===== config.mk =====
export PLATFORM = ihp-sg13g2
export DESIGN_NAME = odt_host_port
export DESIGN_NICKNAME = d
export VERILOG_FILES = /design/src/rtl/odt_host_port.sv
export SDC_FILE = /design/constraint.sdc
export NUM_CORES = 1
export LEC_CHECK = 0
export ABC_AREA = 0
export BUFFER_PORTS_ARGS = -buffer_cell sg13g2_buf_4
export CORE_ASPECT_RATIO = 1.5
export CORE_MARGIN = 24
export CORE_UTILIZATION = 33
export CTS_CLUSTER_DIAMETER = 100
export DETAILED_ROUTE_END_ITERATION = 8
export PLACE_DENSITY = 0.51
export SLEW_MARGIN = 25
export SYNTH_ARGS = -nofsm -noshare
export SYNTH_HDL_FRONTEND = slang
export SYNTH_SLANG_ARGS = --single-unit

===== constraint.sdc =====
create_clock -name clk -period 1.9 [get_ports clk]
set_input_delay 0.095 -clock clk [delete_from_list [all_inputs] [get_ports clk]]
set_output_delay 0.095 -clock clk [all_outputs]
set_load 0.03 [all_outputs]

===== src/rtl/odt_host_port.sv =====
`default_nettype none
// ============================================================================
// Module   : odt_host_port
// Purpose  : Host-side endpoint of the byte-wide ODT console channel. Accepts
//            console bytes from the bus bridge (rrdy/rstb handshake) into an
//            RX FIFO delivered on a valid/ready stream, and presents host
//            keystrokes from a TX FIFO on the shared ad pads (wrdy/wstb).
// Ports    : clk, rst_n            - clock, synchronous active-low reset
//            rrdy/rstb, ad_i       - bridge->host byte handshake and pad input
//            wrdy/wstb, ad_o/ad_oe - host->bridge byte handshake and pad drive
//            tx_data/valid/ready   - host keystroke stream in
//            rx_data/valid/ready   - console byte stream out
//            tx_level, rx_level    - FIFO occupancy
//            err_collision         - sticky: bridge strobed while host drove ad
// Revision : 1.0 - initial release
// ============================================================================
module odt_host_port #(
  parameter int FIFO_DEPTH = 4,
  parameter int SETUP      = 2
) (
  input  logic                          clk,
  input  logic                          rst_n,
  output logic                          rrdy,
  input  logic                          rstb,
  output logic                          wrdy,
  input  logic                          wstb,
  input  logic [7:0]                    ad_i,
  output logic [7:0]                    ad_o,
  output logic                          ad_oe,
  input  logic [7:0]                    tx_data,
  input  logic                          tx_valid,
  output logic                          tx_ready,
  output logic [7:0]                    rx_data,
  output logic                          rx_valid,
  input  logic                          rx_ready,
  output logic [$clog2(FIFO_DEPTH):0]   tx_level,
  output logic [$clog2(FIFO_DEPTH):0]   rx_level,
  output logic                          err_collision
);

  localparam int c_aw = $clog2(FIFO_DEPTH);
  localparam int c_lw = c_aw + 1;
  localparam int c_cw = (SETUP > 1) ? $clog2(SETUP) : 1;
  localparam logic [c_lw-1:0] c_full = c_lw'(FIFO_DEPTH);

  typedef enum logic [1:0] {R_IDLE = 2'd0, R_READY = 2'd1, R_WAIT = 2'd2} rx_state_t;
  typedef enum logic [1:0] {T_IDLE = 2'd0, T_SETUP = 2'd1, T_REQ = 2'd2, T_HOLD = 2'd3} tx_state_t;

  rx_state_t r_rx_state, w_rx_next;
  tx_state_t r_tx_state, w_tx_next;

  logic r_rstb_m, r_rstb_s, r_wstb_m, r_wstb_s;

  logic [7:0]      r_tx_mem [FIFO_DEPTH];
  logic [7:0]      r_rx_mem [FIFO_DEPTH];
  logic [c_aw-1:0] r_tx_wp, r_tx_rp, r_rx_wp, r_rx_rp;
  logic [c_lw-1:0] r_tx_cnt, r_rx_cnt;

  logic            r_drive;
  logic [7:0]      r_ad_o;
  logic [c_cw-1:0] r_setup_cnt;
  logic            r_err;

  logic w_tx_push, w_tx_pop, w_rx_push, w_rx_pop;
  logic w_tx_full, w_tx_empty, w_rx_full, w_rx_empty;
  logic w_tx_start;

  assign w_tx_full  = (r_tx_cnt == c_full);
  assign w_tx_empty = (r_tx_cnt == '0);
  assign w_rx_full  = (r_rx_cnt == c_full);
  assign w_rx_empty = (r_rx_cnt == '0);

  assign w_tx_push  = tx_valid & ~w_tx_full;
  assign w_rx_pop   = rx_ready & ~w_rx_empty;

  assign tx_ready      = ~w_tx_full;
  assign rx_valid      = ~w_rx_empty;
  assign rx_data       = r_rx_mem[r_rx_rp];
  assign tx_level      = r_tx_cnt;
  assign rx_level      = r_rx_cnt;
  assign rrdy          = (r_rx_state == R_READY);
  assign wrdy          = (r_tx_state == T_REQ);
  assign ad_o          = r_ad_o;
  // The raw strobe releases the pads immediately, ahead of the synchronizer,
  // so the bridge never fights our drive.
  assign ad_oe         = r_drive & ~rstb;
  assign err_collision = r_err;

  // --------------------------------------------------------------------------
  // Next-state logic for both handshake FSMs
  // --------------------------------------------------------------------------
  always_comb begin
    w_tx_next  = r_tx_state;
    w_rx_next  = r_rx_state;
    w_tx_start = 1'b0;
    w_tx_pop   = 1'b0;
    w_rx_push  = 1'b0;

    case (r_tx_state)
      T_IDLE: begin
        if (!w_tx_empty && !r_rstb_s && (r_rx_state != R_WAIT)) begin
          w_tx_start = 1'b1;
          w_tx_next  = T_SETUP;
        end
      end
      T_SETUP: begin
        if (r_setup_cnt == c_cw'(SETUP - 1)) begin
          w_tx_next = T_REQ;
        end
      end
      T_REQ: begin
        if (r_wstb_s) begin
          w_tx_next = T_HOLD;
        end
      end
      T_HOLD: begin
        if (!r_wstb_s) begin
          w_tx_pop  = 1'b1;
          w_tx_next = T_IDLE;
        end
      end
      default: w_tx_next = T_IDLE;
    endcase

    case (r_rx_state)
      R_IDLE: begin
        // A starting TX exchange wins the pads over offering rrdy.
        if (!w_rx_full && (r_tx_state == T_IDLE) && !w_tx_start && !r_rstb_s) begin
          w_rx_next = R_READY;
        end
      end
      R_READY: begin
        if (r_rstb_s) begin
          w_rx_push = 1'b1;
          w_rx_next = R_WAIT;
        end else if ((r_tx_state != T_IDLE) || w_tx_start) begin
          // Withdraw rrdy on the same edge the TX exchange begins driving ad.
          w_rx_next = R_IDLE;
        end
      end
      R_WAIT: begin
        if (!r_rstb_s) begin
          w_rx_next = R_IDLE;
        end
      end
      default: w_rx_next = R_IDLE;
    endcase
  end

  // --------------------------------------------------------------------------
  // State, synchronizers, FIFO pointers and pad drive
  // --------------------------------------------------------------------------
  always_ff @(posedge clk) begin
    if (!rst_n) begin
      r_rx_state  <= R_IDLE;
      r_tx_state  <= T_IDLE;
      r_rstb_m    <= 1'b0;
      r_rstb_s    <= 1'b0;
      r_wstb_m    <= 1'b0;
      r_wstb_s    <= 1'b0;
      r_tx_wp     <= '0;
      r_tx_rp     <= '0;
      r_tx_cnt    <= '0;
      r_rx_wp     <= '0;
      r_rx_rp     <= '0;
      r_rx_cnt    <= '0;
      r_drive     <= 1'b0;
      r_ad_o      <= 8'h00;
      r_setup_cnt <= '0;
      r_err       <= 1'b0;
    end else begin
      r_rx_state <= w_rx_next;
      r_tx_state <= w_tx_next;

      r_rstb_m   <= rstb;
      r_rstb_s   <= r_rstb_m;
      r_wstb_m   <= wstb;
      r_wstb_s   <= r_wstb_m;

      if (w_tx_push) r_tx_wp <= r_tx_wp + c_aw'(1);
      if (w_tx_pop)  r_tx_rp <= r_tx_rp + c_aw'(1);
      case ({w_tx_push, w_tx_pop})
        2'b10:   r_tx_cnt <= r_tx_cnt + c_lw'(1);
        2'b01:   r_tx_cnt <= r_tx_cnt - c_lw'(1);
        default: r_tx_cnt <= r_tx_cnt;
      endcase

      if (w_rx_push) r_rx_wp <= r_rx_wp + c_aw'(1);
      if (w_rx_pop)  r_rx_rp <= r_rx_rp + c_aw'(1);
      case ({w_rx_push, w_rx_pop})
        2'b10:   r_rx_cnt <= r_rx_cnt + c_lw'(1);
        2'b01:   r_rx_cnt <= r_rx_cnt - c_lw'(1);
        default: r_rx_cnt <= r_rx_cnt;
      endcase

      // The head byte is captured once at exchange start; it cannot change
      // until the pop that ends the exchange.
      if (w_tx_start) begin
        r_drive <= 1'b1;
        r_ad_o  <= r_tx_mem[r_tx_rp];
      end else if (w_tx_pop) begin
        r_drive <= 1'b0;
      end

      if (r_tx_state == T_SETUP) r_setup_cnt <= r_setup_cnt + c_cw'(1);
      else                       r_setup_cnt <= '0;

      if (r_rstb_s && (r_rx_state != R_READY) && (r_rx_state != R_WAIT)) begin
        r_err <= 1'b1;
      end
    end
  end

  // FIFO storage needs no reset; occupancy is tracked by the counters.
  always_ff @(posedge clk) begin
    if (w_tx_push) r_tx_mem[r_tx_wp] <= tx_data;
    if (w_rx_push) r_rx_mem[r_rx_wp] <= ad_i;
  end

endmodule
`default_nettype wire


==> results.json, run 1 <==
{
  "rsz0062_at_grt": "no",
  "fin_crit_ns": 1.441,
  "path_cells": "nand2b_1 > o21ai_1 > nor2b_1 > mux2_1",
  "nets": 544,
  "failed_checks": "max-fanout violations",
  "setup_viol": 0,
  "cts_root_buffer": "buf_8",
  "worst_slew_pin_slew_ns": 0.7264,
  "grt_max_degree": 17,
  "drtAntennaViolNets": 0,
  "relSlewSlack_pct": 71.03,
  "p_leak_nw": 920.9,
  "dr.pass1.iters": 4,
  "final_core_util_pct": 43.97,
  "grt_pass1_wl_mm": 21.26,
  "ctsResizeCount": 0,
  "avgSynthCellArea_um2": 24.06,
  "die_h_um": 240.8,
  "wl_per_cell_um": 25.16,
  "cts_max_level": 4,
  "cts_tree": "done",
  "critPathKind": "flop to flop",
  "clk_latency_ns": 0.30,
  "gp_congestion": 0.5060,
  "syn_to_final_growth_pct": 30.21,
  "synth_ff_type": "dfrbpq_1",
  "drt_iter0_markers": 103,
  "ff2ff_setup_slack_ns": 0.46,
  "slowest_stage": "nor2b_1",
  "numCtsBuffers": 17,
  "syn_area_um2": 8179,
  "avgViaCountPerCell": 5.308,
  "hold_viol": 0,
  "antenna_cells": 0,
  "fanout_violations": 1,
  "die_w_um": 176.5,
  "ys_seq_area_share_pct": 59.29,
  "hp-start": "rx_ready",
  "seqCellArea_um2": 4850,
  "synth_area_leaders": "dfrbpq_1 59%, mux2_1 14%, mux4_1 7.5%, nand2b_1 2.0%, a21oi_1 1.8%",
  "cts.clk_slew.worst_paths_ns": 0.03,
  "grt-ovfl-total": 0,
  "core-area_um2": 24220,
  "track_usage_pct": 4.570,
  "cp.required_ns": 2.08,
  "r2r_cells": 4,
  "synth_warnings": 1,
  "rr_startpoint": "tx_level[0]$_SDFFE_PN0P_",
  "cp_max_fo": 8,
  "critPathMaxStageDelay_ns": 0.50,
  "hp-class": "input pin to flop",
  "synth_top_cell_area_share_pct": 59.29,
  "netlist-cell-type-count": 32,
  "place_hpwl_mm": 10.03,
  "end_kind": "flop",
  "drt_wl_total_mm": 13.41,
  "status": "finished with violations",
  "p_per_area_nw_per_um2": 585.0,
  "vdd_ir_drop_max_v": 0.003727,
  "startpoint_type": "flop",
  "multi_input_area_um2": 3086,
  "ys_seq_elements": 99,
  "antenna_found_initial": 0,
  "rr_endpoint": "r_tx_mem[1][5]$_DFFE_PP_",
  "maxSlewViolCount": 0,
  "period_share_pct": 75.85,
  "finClkSkew_ns": 0.006810,
  "dieArea_um2": 42520,
  "clock.fmax_mhz": 693.9,
  "vias": 2829,
  "rows": 50,
  "grt_pass1_vias": 3102,
  "tapCellCount": 0,
  "io_pins": 50,
  "clock-sinks": 99,
  "yosysTopAreaCell": "dfrbpq_1",
  "arrival_ns": 1.62,
  "drv_cap": 0,
  "synthCells": 340,
  "drc": 0,
  "fillers": 1406,
  "holdPathStages": 4,
  "fin_setup_tns_ns": 0,
  "port_buffers": 49,
  "start_util_pct": 33.77,
  "clockBufferDepth": 2,
  "final_layout_size_suffix_gt1_share_pct": 13.32
}
==> worst max-delay path by stage <==
stage	from	endpoint	slack, ns	cells after the start
floorplan	tx_level[2]$_SDFFE_PN0P_	r_tx_mem[0][0]$_DFFE_PP_	0.69	5
global placement	tx_level[1]$_SDFFE_PN0P_	r_tx_mem[0][1]$_DFFE_PP_	0.44	4
detailed placement	tx_level[1]$_SDFFE_PN0P_	r_tx_mem[0][0]$_DFFE_PP_	0.43	4
CTS	tx_level[1]$_SDFFE_PN0P_	r_tx_mem[0][0]$_DFFE_PP_	0.41	4
global route	tx_level[0]$_SDFFE_PN0P_	r_tx_mem[2][7]$_DFFE_PP_	0.30	4
finish	tx_level[0]$_SDFFE_PN0P_	r_tx_mem[1][5]$_DFFE_PP_	0.46	4
==> layout by cell type (no fill, tap or decap), types with 16 or more instances in the layout <==
cell	n
mux2_1	64
tiehi	99
nand2b_1	18
mux4_1	16
buf_1	16
dfrbpq_1	99
nor2_1	16
dlygate4sd3_1	18
buf_16	16
inv_1	23
a21oi_1	16
buf_4	49
==> cell usage after synthesis (2+ instances only) <==
cell type and instances:
dfrbpq_1 99, mux2_1 64, nand2b_1 18, a21oi_1 16
mux4_1 16, nor2_1 16, nand2_1 13, inv_1 10
nor2b_1 10, buf_2 8, o21ai_1 7, xnor2_1 7
and2_1 6, nor3_1 6, buf_1 5, buf_4 5
nand3_1 5, and3_1 4, nand3b_1 3, nor3_2 3
or3_1 3, xor2_1 3, a21o_1 2, a221oi_1 2
and4_1 2
==> worst max-delay path: cells and delay by family, from the launching register on <==
| kind | cells | cell delay (ns) |
|---|---|---|
| AOI/OAI and AO/OA | 1 | 0.20 |
| DFF | 1 | 0.25 |
| and+or+nand+nor | 2 | 0.61 |
| muxes | 1 | 0.26 |
==> per-stage QoR <==
stage               total power (W)  hold slack, ns  cell area [um^2]  instances  setup WS [ns]
CTS                        0.006306         0.05465             10650        533         0.4133
detailed placement         0.004335          0.2539              9536        485         0.4331
floorplan                  0.004035          0.1863              8891        438         0.6918
global route               0.006476         0.06167             10650        533         0.2969
global placement           0.004324          0.2535              9536        485         0.4420
finish                     0.006231         0.06534             10650        533         0.4589
==> routing by layer <==
layer	GRT usage, %	routed length [um]
Metal5	0	0
Metal4	0	76
Metal3	6.686	5496
Metal2	12.19	7835
==> flip-flops by register name, indices dropped and copies added (netlist names), 2 cells and up, named ones only <==
name / count
r_tx_wp: 2
r_tx_mem: 32
r_rx_mem: 32
r_rx_rp: 2
r_rx_wp: 2
r_tx_state: 2
r_tx_rp: 2
ad_o: 8
tx_level: 3
r_rx_state: 2
rx_level: 3
==> cell type report <==
type / instances / area share (%)
inverter: 10 / 0.5111
multi-input combinational: 212 / 28.98
clock buffer: 17 / 7.036
timing repair buffer: 83 / 10.53
tie: 99 / 6.746
clock inverter: 13 / 0.6644
sequential: 99 / 45.54
==> power by group <==
part / switching, W / internal (W)
registers: 0.000142 / 0.00334
logic: 0.000340 / 0.000489
clock network: 0.000634 / 0.00128
==> logic make-up (layout without fill, tap and decap cells) <==
| logic type | Yosys count | count (layout) | share of synthesized area [%] |
|---|---|---|---|
| xor+xnor | 10 | 10 | 1.775 |
| simple gates | 94 | 94 | 10.96 |
| buf+inv | 28 | 123 | 2.884 |
| other cells | 1 | 99 | 0.08873 |
| mux | 80 | 80 | 21.65 |
| flops | 99 | 99 | 59.29 |
| compound gates | 28 | 28 | 3.349 |
==> repair_timing <==
item / CTS / global route
hold endpoints to repair: 65 / 0
setup buffers: 0 / 0
hold buffers: 18 / 0
No activity file was read; power rests on OpenSTA's default activity.
==> run 2: changes to the inputs <==
ABC_AREA = 1   (was 0)
PLACE_DENSITY = 0.53   (was 0.51)
clock period = 1.3 ns   (was 1.9 ns; I/O delays follow)
==> results.json, run 2 <==
{
  "status": "finished with violations",
  "failed_checks": "max-fanout violations",
  "avgSynthCellArea_um2": 15.94,
  "use_metal4_pct": 0.09359,
  "drt_wl_total_mm": 14.69,
  "tapCellCount": 0,
  "rsz0062_at_grt": "no",
  "grt-ovfl-total": 0,
  "ys_seq_area_share_pct": 57.75,
  "ys_seq_elements": 99,
  "synthCells": 527,
  "p_per_area_nw_per_um2": 953.7,
  "cts_tree": "done",
  "cts.clk_slew.worst_paths_ns": 0.03,
  "clk_latency_ns": 0.30,
  "nets": 747,
  "die_w_um": 178.3,
  "critPathKind": "flop to flop",
  "wl_metal2_mm": 8.672,
  "power_w": 0.01044,
  "fillers": 1543,
  "finClkSkew_ns": 0.008119,
  "hp-class": "input pin to flop",
  "grt_util_metal2_pct": 13.23,
  "place_hpwl_mm": 11.61,
  "numCtsBuffers": 17,
  "dr_wl_metal3_mm": 5.787,
  "vdd_ir_drop_max_v": 0.01647,
  "cts_max_level": 4,
  "clock-sinks": 99,
  "drtAntennaViolNets": 0,
  "clock.fmax_mhz": 874.6,
  "drv_cap": 0,
  "clockBufferDepth": 2,
  "die_h_um": 243.4,
  "final_cell_mix": "99 x dfrbpq_1, 99 x tiehi, 81 x nand2_1, 81 x o21ai_1, 73 x inv_1",
  "gp_congestion": 0.4713,
  "syn_to_final_growth_pct": 30.40,
  "synth_top_cell_area_share_pct": 57.75,
  "cts_root_buffer": "buf_8",
  "dr.pass1.iters": 4,
  "setup_viol": 0,
  "syn_area_um2": 8399,
  "fanout_violations": 1,
  "grt_max_degree": 17,
  "track_usage_pct": 4.988,
  "relSlewSlack_pct": 90.46,
  "synthTopCellsByCount": "99 x dfrbpq_1, 81 x nand2_1, 81 x o21ai_1, 69 x a21oi_1, 60 x inv_1",
  "p_leak_nw": 944.7,
  "busiest_layer": "Metal2",
  "fin_setup_tns_ns": 0,
  "synth_warnings": 1,
  "grt_pass1_wl_mm": 24.54,
  "dieArea_um2": 43390,
  "synth.most_common_cell": "dfrbpq_1",
  "cts_setup_buffers": 0,
  "rows": 51,
  "worst_slew_pin_slew_ns": 0.2393,
  "hold_viol": 0,
  "cp.required_ns": 1.47,
  "netlist-cell-type-count": 25,
  "wl_per_cell_um": 19.96,
  "end_kind": "flop",
  "io_pins": 50,
  "avgViaCountPerCell": 5.128,
  "startpoint_type": "flop",
  "maxSlewViolCount": 0,
  "port_buffers": 49,
  "antenna_found_initial": 0,
  "drt_iter0_markers": 148,
  "arrival_ns": 1.31,
  "grt_pass1_vias": 4025,
  "final_layout_size_suffix_gt1_share_pct": 12.77,
  "synth_area_leaders": "dfrbpq_1 58%, o21ai_1 8.7%, a21oi_1 7.5%, nand2_1 7.0%, nor2_1 4.5%",
  "yosysTopAreaCell": "dfrbpq_1",
  "wl_metal4_um": 229,
  "fin_crit_ns": 1.143,
  "core-area_um2": 25080,
  "cp_max_fo": 8,
  "drc": 0,
  "period_share_pct": 87.95,
  "antenna_cells": 0,
  "grtUsagemetal3_pct": 7.296,
  "start_util_pct": 33.49,
  "synth_ff_type": "dfrbpq_1",
  "vias": 3774
}
==> run 2: cell types whose count changed after synthesis, moves of 6 or more <==
cell      before  now
nand2b_1      18    1
a22oi_1        1    8
nor2b_1       10    4
inv_1         10   60
and2_1         6    0
nor2_2         0   10
nor2_1        16   52
mux2_1        64    0
nand2_1       13   81
mux4_1        16    0
o21ai_1        7   81
xnor2_1        7    0
a21oi_1       16   69
==> run 2: metrics by stage <==
stage                     utilization, %  hold slack [ns]  area [um^2]  instances  setup slack (ns)
final                              43.67          0.01607        10950        736            0.1566
after global routing               43.67          0.01527        10950        736          0.002541
after CTS                          43.41         0.001315        10880        732           0.09235
after detailed placement           39.29           0.2200         9852        689            0.1068
after global placement             39.29           0.2174         9852        689            0.1519
after floorplan                        -           0.1481         9110        625            0.1123
==> run 2: cells by family after synthesis <==
group | share of synthesized area (%)
xor+xnor | 0.3457
simple gates | 16.79
flops | 57.75
compound gates | 17.58
other cells | 0.08641
buf+inv | 7.453
==> run 2: report_power, final <==
group	total, W	switching (W)	internal, W
logic	0.00232	0.00136	0.000959
registers	0.00532	0.000305	0.00502
clock network	0.00280	0.000929	0.00187
==> run 2: what timing repair did <==
item,4_1_cts,5_1_grt
hold endpoints to repair,29,6
hold buffers,13,4
endpoints found under the setup margin,0,2
gates resized for setup,0,1
==> run 2: final cells by class <==
cell class                      count  area (um^2)  share of cell area (%)
Sequential cell                    99         4850                   44.28
Clock inverter                     13        70.76                  0.6461
Tie cell                           99        718.5                   6.561
Multi-Input combinational cell    339         2916                   26.62
Timing Repair Buffer              105         1288                   11.76
Clock buffer                       17        749.3                   6.842
Inverter                           64        359.3                   3.280
==> run 2: final timing paths <==
check                                start                        to  slack [ns]  cells after the start
setup / recovery  tx_level[0]$_SDFFE_PN0P_  r_tx_mem[2][1]$_DFFE_PP_        0.16                      7
hold / removal                  tx_data[7]  r_tx_mem[2][7]$_DFFE_PP_        0.02                      3
setup reg to reg  tx_level[0]$_SDFFE_PN0P_  r_tx_mem[2][1]$_DFFE_PP_        0.16                      7
hold reg to reg        r_rstb_m$_SDFF_PN0_       r_rstb_s$_SDFF_PN0_        0.25                      2
==> run 2: worst max-delay path, stage by stage (launching register included) <==
cell      delay (ns)
dfrbpq_1        0.22
nor2_2          0.07
nand2_1         0.07
nand2_2         0.10
inv_2           0.07
nand3_1         0.22
buf_2           0.18
o21ai_1         0.10
==> run 2: per-layer routing <==
| metal | part of all wire [%] | vias up |
|---|---|---|
| Metal3 | 39 | 28 |
| Metal4 | 1.6 | 0 |
| Metal1 | - | 2108 |
| Metal2 | 59 | 1638 |
| Metal5 | 0 | - |
==> run 3: changes to the inputs <==
ABC_AREA = not set   (was 1)
CORE_UTILIZATION = 52   (was 33)
PLACE_DENSITY = 0.77   (was 0.53)
==> results.json, run 3 (synthesis results as in run 1) <==
{
  "status": "finished with violations",
  "failed_checks": "max-fanout violations",
  "drt_wl_total_mm": 12.79,
  "period_share_pct": 87.61,
  "worst-path-buf-inv": 2,
  "cellInternalPower_w": 0.007493,
  "clockBufferDepth": 2,
  "grt_pass1_vias": 3131,
  "antenna_found_initial": 0,
  "drtAntennaViolNets": 0,
  "syn_to_final_growth_pct": 32.41,
  "fanout_violations": 1,
  "clock-sinks": 99,
  "slowest_stage": "mux4_1",
  "combPwrFrac_pct": 13.7,
  "io_pins": 50,
  "power_switching_w": 0.001615,
  "cts.clk_slew.worst_paths_ns": 0.03,
  "relSlewSlack_pct": 89.43,
  "vias": 2939,
  "fin_setup_tns_ns": 0,
  "start_util_pct": 54.27,
  "wl_metal4_um": 177,
  "rsz0062_at_grt": "no",
  "place_area_um2": 9662,
  "drt_iter0_markers": 140,
  "gp_congestion": 0.4635,
  "stdcell_area_um2": 10830,
  "place_hpwl_mm": 9.634,
  "dieArea_um2": 30320,
  "dr_wl_metal3_mm": 4.747,
  "nets": 562,
  "critical-path-top-delay-family": "buffers and inverters",
  "wl_metal2_mm": 7.865,
  "antenna_cells": 0,
  "drv_cap": 0,
  "avgViaCountPerCell": 5.334,
  "fillers": 633,
  "rows": 39,
  "drc": 0,
  "fin_crit_ns": 1.139,
  "cts_root_buffer": "buf_8",
  "grt_max_degree": 17,
  "worst_slew_pin_slew_ns": 0.2652,
  "clock.fmax_mhz": 878.0,
  "path_cells": "buf_2 > mux4_1 > buf_4",
  "clock_power_share_pct": 30.5,
  "setup_viol": 0,
  "p_per_area_nw_per_um2": 841.0,
  "die_w_um": 150.4,
  "vdd_ir_drop_max_v": 0.008682,
  "final_cell_mix": "99 x dfrbpq_1, 99 x tiehi, 64 x mux2_1",
  "finClkSkew_ns": 0.02903,
  "die_h_um": 201.6,
  "cts_tree": "done",
  "dr.pass1.iters": 4,
  "wl_per_cell_um": 23.21,
  "place_ws_ns": 0.08543,
  "swShare_pct": 17.73,
  "grt-ovfl-total": 0,
  "startpoint_type": "flop",
  "critPathMaxStageDelay_ns": 0.29,
  "tapCellCount": 0,
  "track_usage_pct": 6.102,
  "numCtsBuffers": 17,
  "cts_max_level": 4,
  "whs_ns": 0.04764,
  "port_buffers": 49,
  "hold_viol": 0,
  "end_kind": "output port",
  "cp.required_ns": 1.24,
  "clk_latency_ns": 0.31,
  "maxSlewViolCount": 0,
  "grt_pass1_wl_mm": 20.60,
  "arrival_ns": 1.07,
  "power_frac_seq_pct": 55.8,
  "cp_max_fo": 8,
  "p_leak_nw": 349.1,
  "core-area_um2": 15070,
  "hp-class": "input pin to flop",
  "setup_ws_ns": 0.1611,
  "final_layout_size_suffix_gt1_share_pct": 15.25,
  "power_w": 0.009109,
  "critPathKind": "flop to output port"
}
[run 3: final cells by class]
type / count / area [um^2] / area share, %
Multi-Input combinational cell: 212 / 3086 / 28.50
Timing Repair Buffer: 101 / 1301 / 12.01
Sequential cell: 99 / 4850 / 44.78
Clock inverter: 13 / 70.76 / 0.6534
Inverter: 10 / 54.43 / 0.5026
Clock buffer: 17 / 749.3 / 6.919
Tie cell: 99 / 718.5 / 6.634
[run 3: worst min-delay path, cell delays in order]
cell and delay [ns]:
buf_4 0.09, nor2_1 0.05, a21oi_1 0.08, nor3_1 0.05
[run 3: final timing paths]
path                                                  from                  endpoint  slack [ns]  cells past startpoint
worst max-delay path                                  flop                rx_data[1]        0.16                      3
worst min-delay path                              rx_ready  rx_level[2]$_SDFFE_PN0P_        0.05                      4
worst max register to register  r_tx_state[1]$_SDFFE_PN0P_  tx_level[0]$_SDFFE_PN0P_        0.17                      6
worst min register to register         r_rstb_m$_SDFF_PN0_       r_rstb_s$_SDFF_PN0_        0.26                      1
[run 3: stage by stage]
stage,util (%),std cells
6_report,71.86,551
3_3_place_gp,64.10,500
3_5_place_dp,64.10,500
5_1_grt,71.86,551
4_1_cts,71.60,549
2_1_floorplan,-,438
[run 3: power by group through the flow]
stage                     Clock, W  Sequential (W)  Combinational (W)
after CTS                  0.00282         0.00509            0.00126
after detailed placement         0         0.00513            0.00121
final                      0.00278         0.00508            0.00125
after floorplan                  0         0.00510           0.000799
after global placement           0         0.00511            0.00119
after global routing       0.00295         0.00513            0.00136
[run 3: per-layer routing]
layer   vias up  share of wire [%]  track usage (%)
Metal1     1612                  -                -
Metal2     1281                 61            16.74
Metal3       46                 37            8.370
Metal4        0                1.4          0.07284
Metal5        -                  0                0
[run 3: timing repair]
action                                  in CTS  in global routing
endpoints found under the hold margin       68                  0
setup buffers                                0                  3
endpoints found under the setup margin       0                 36
hold buffers                                19                  0
gates resized for setup                      0                  2
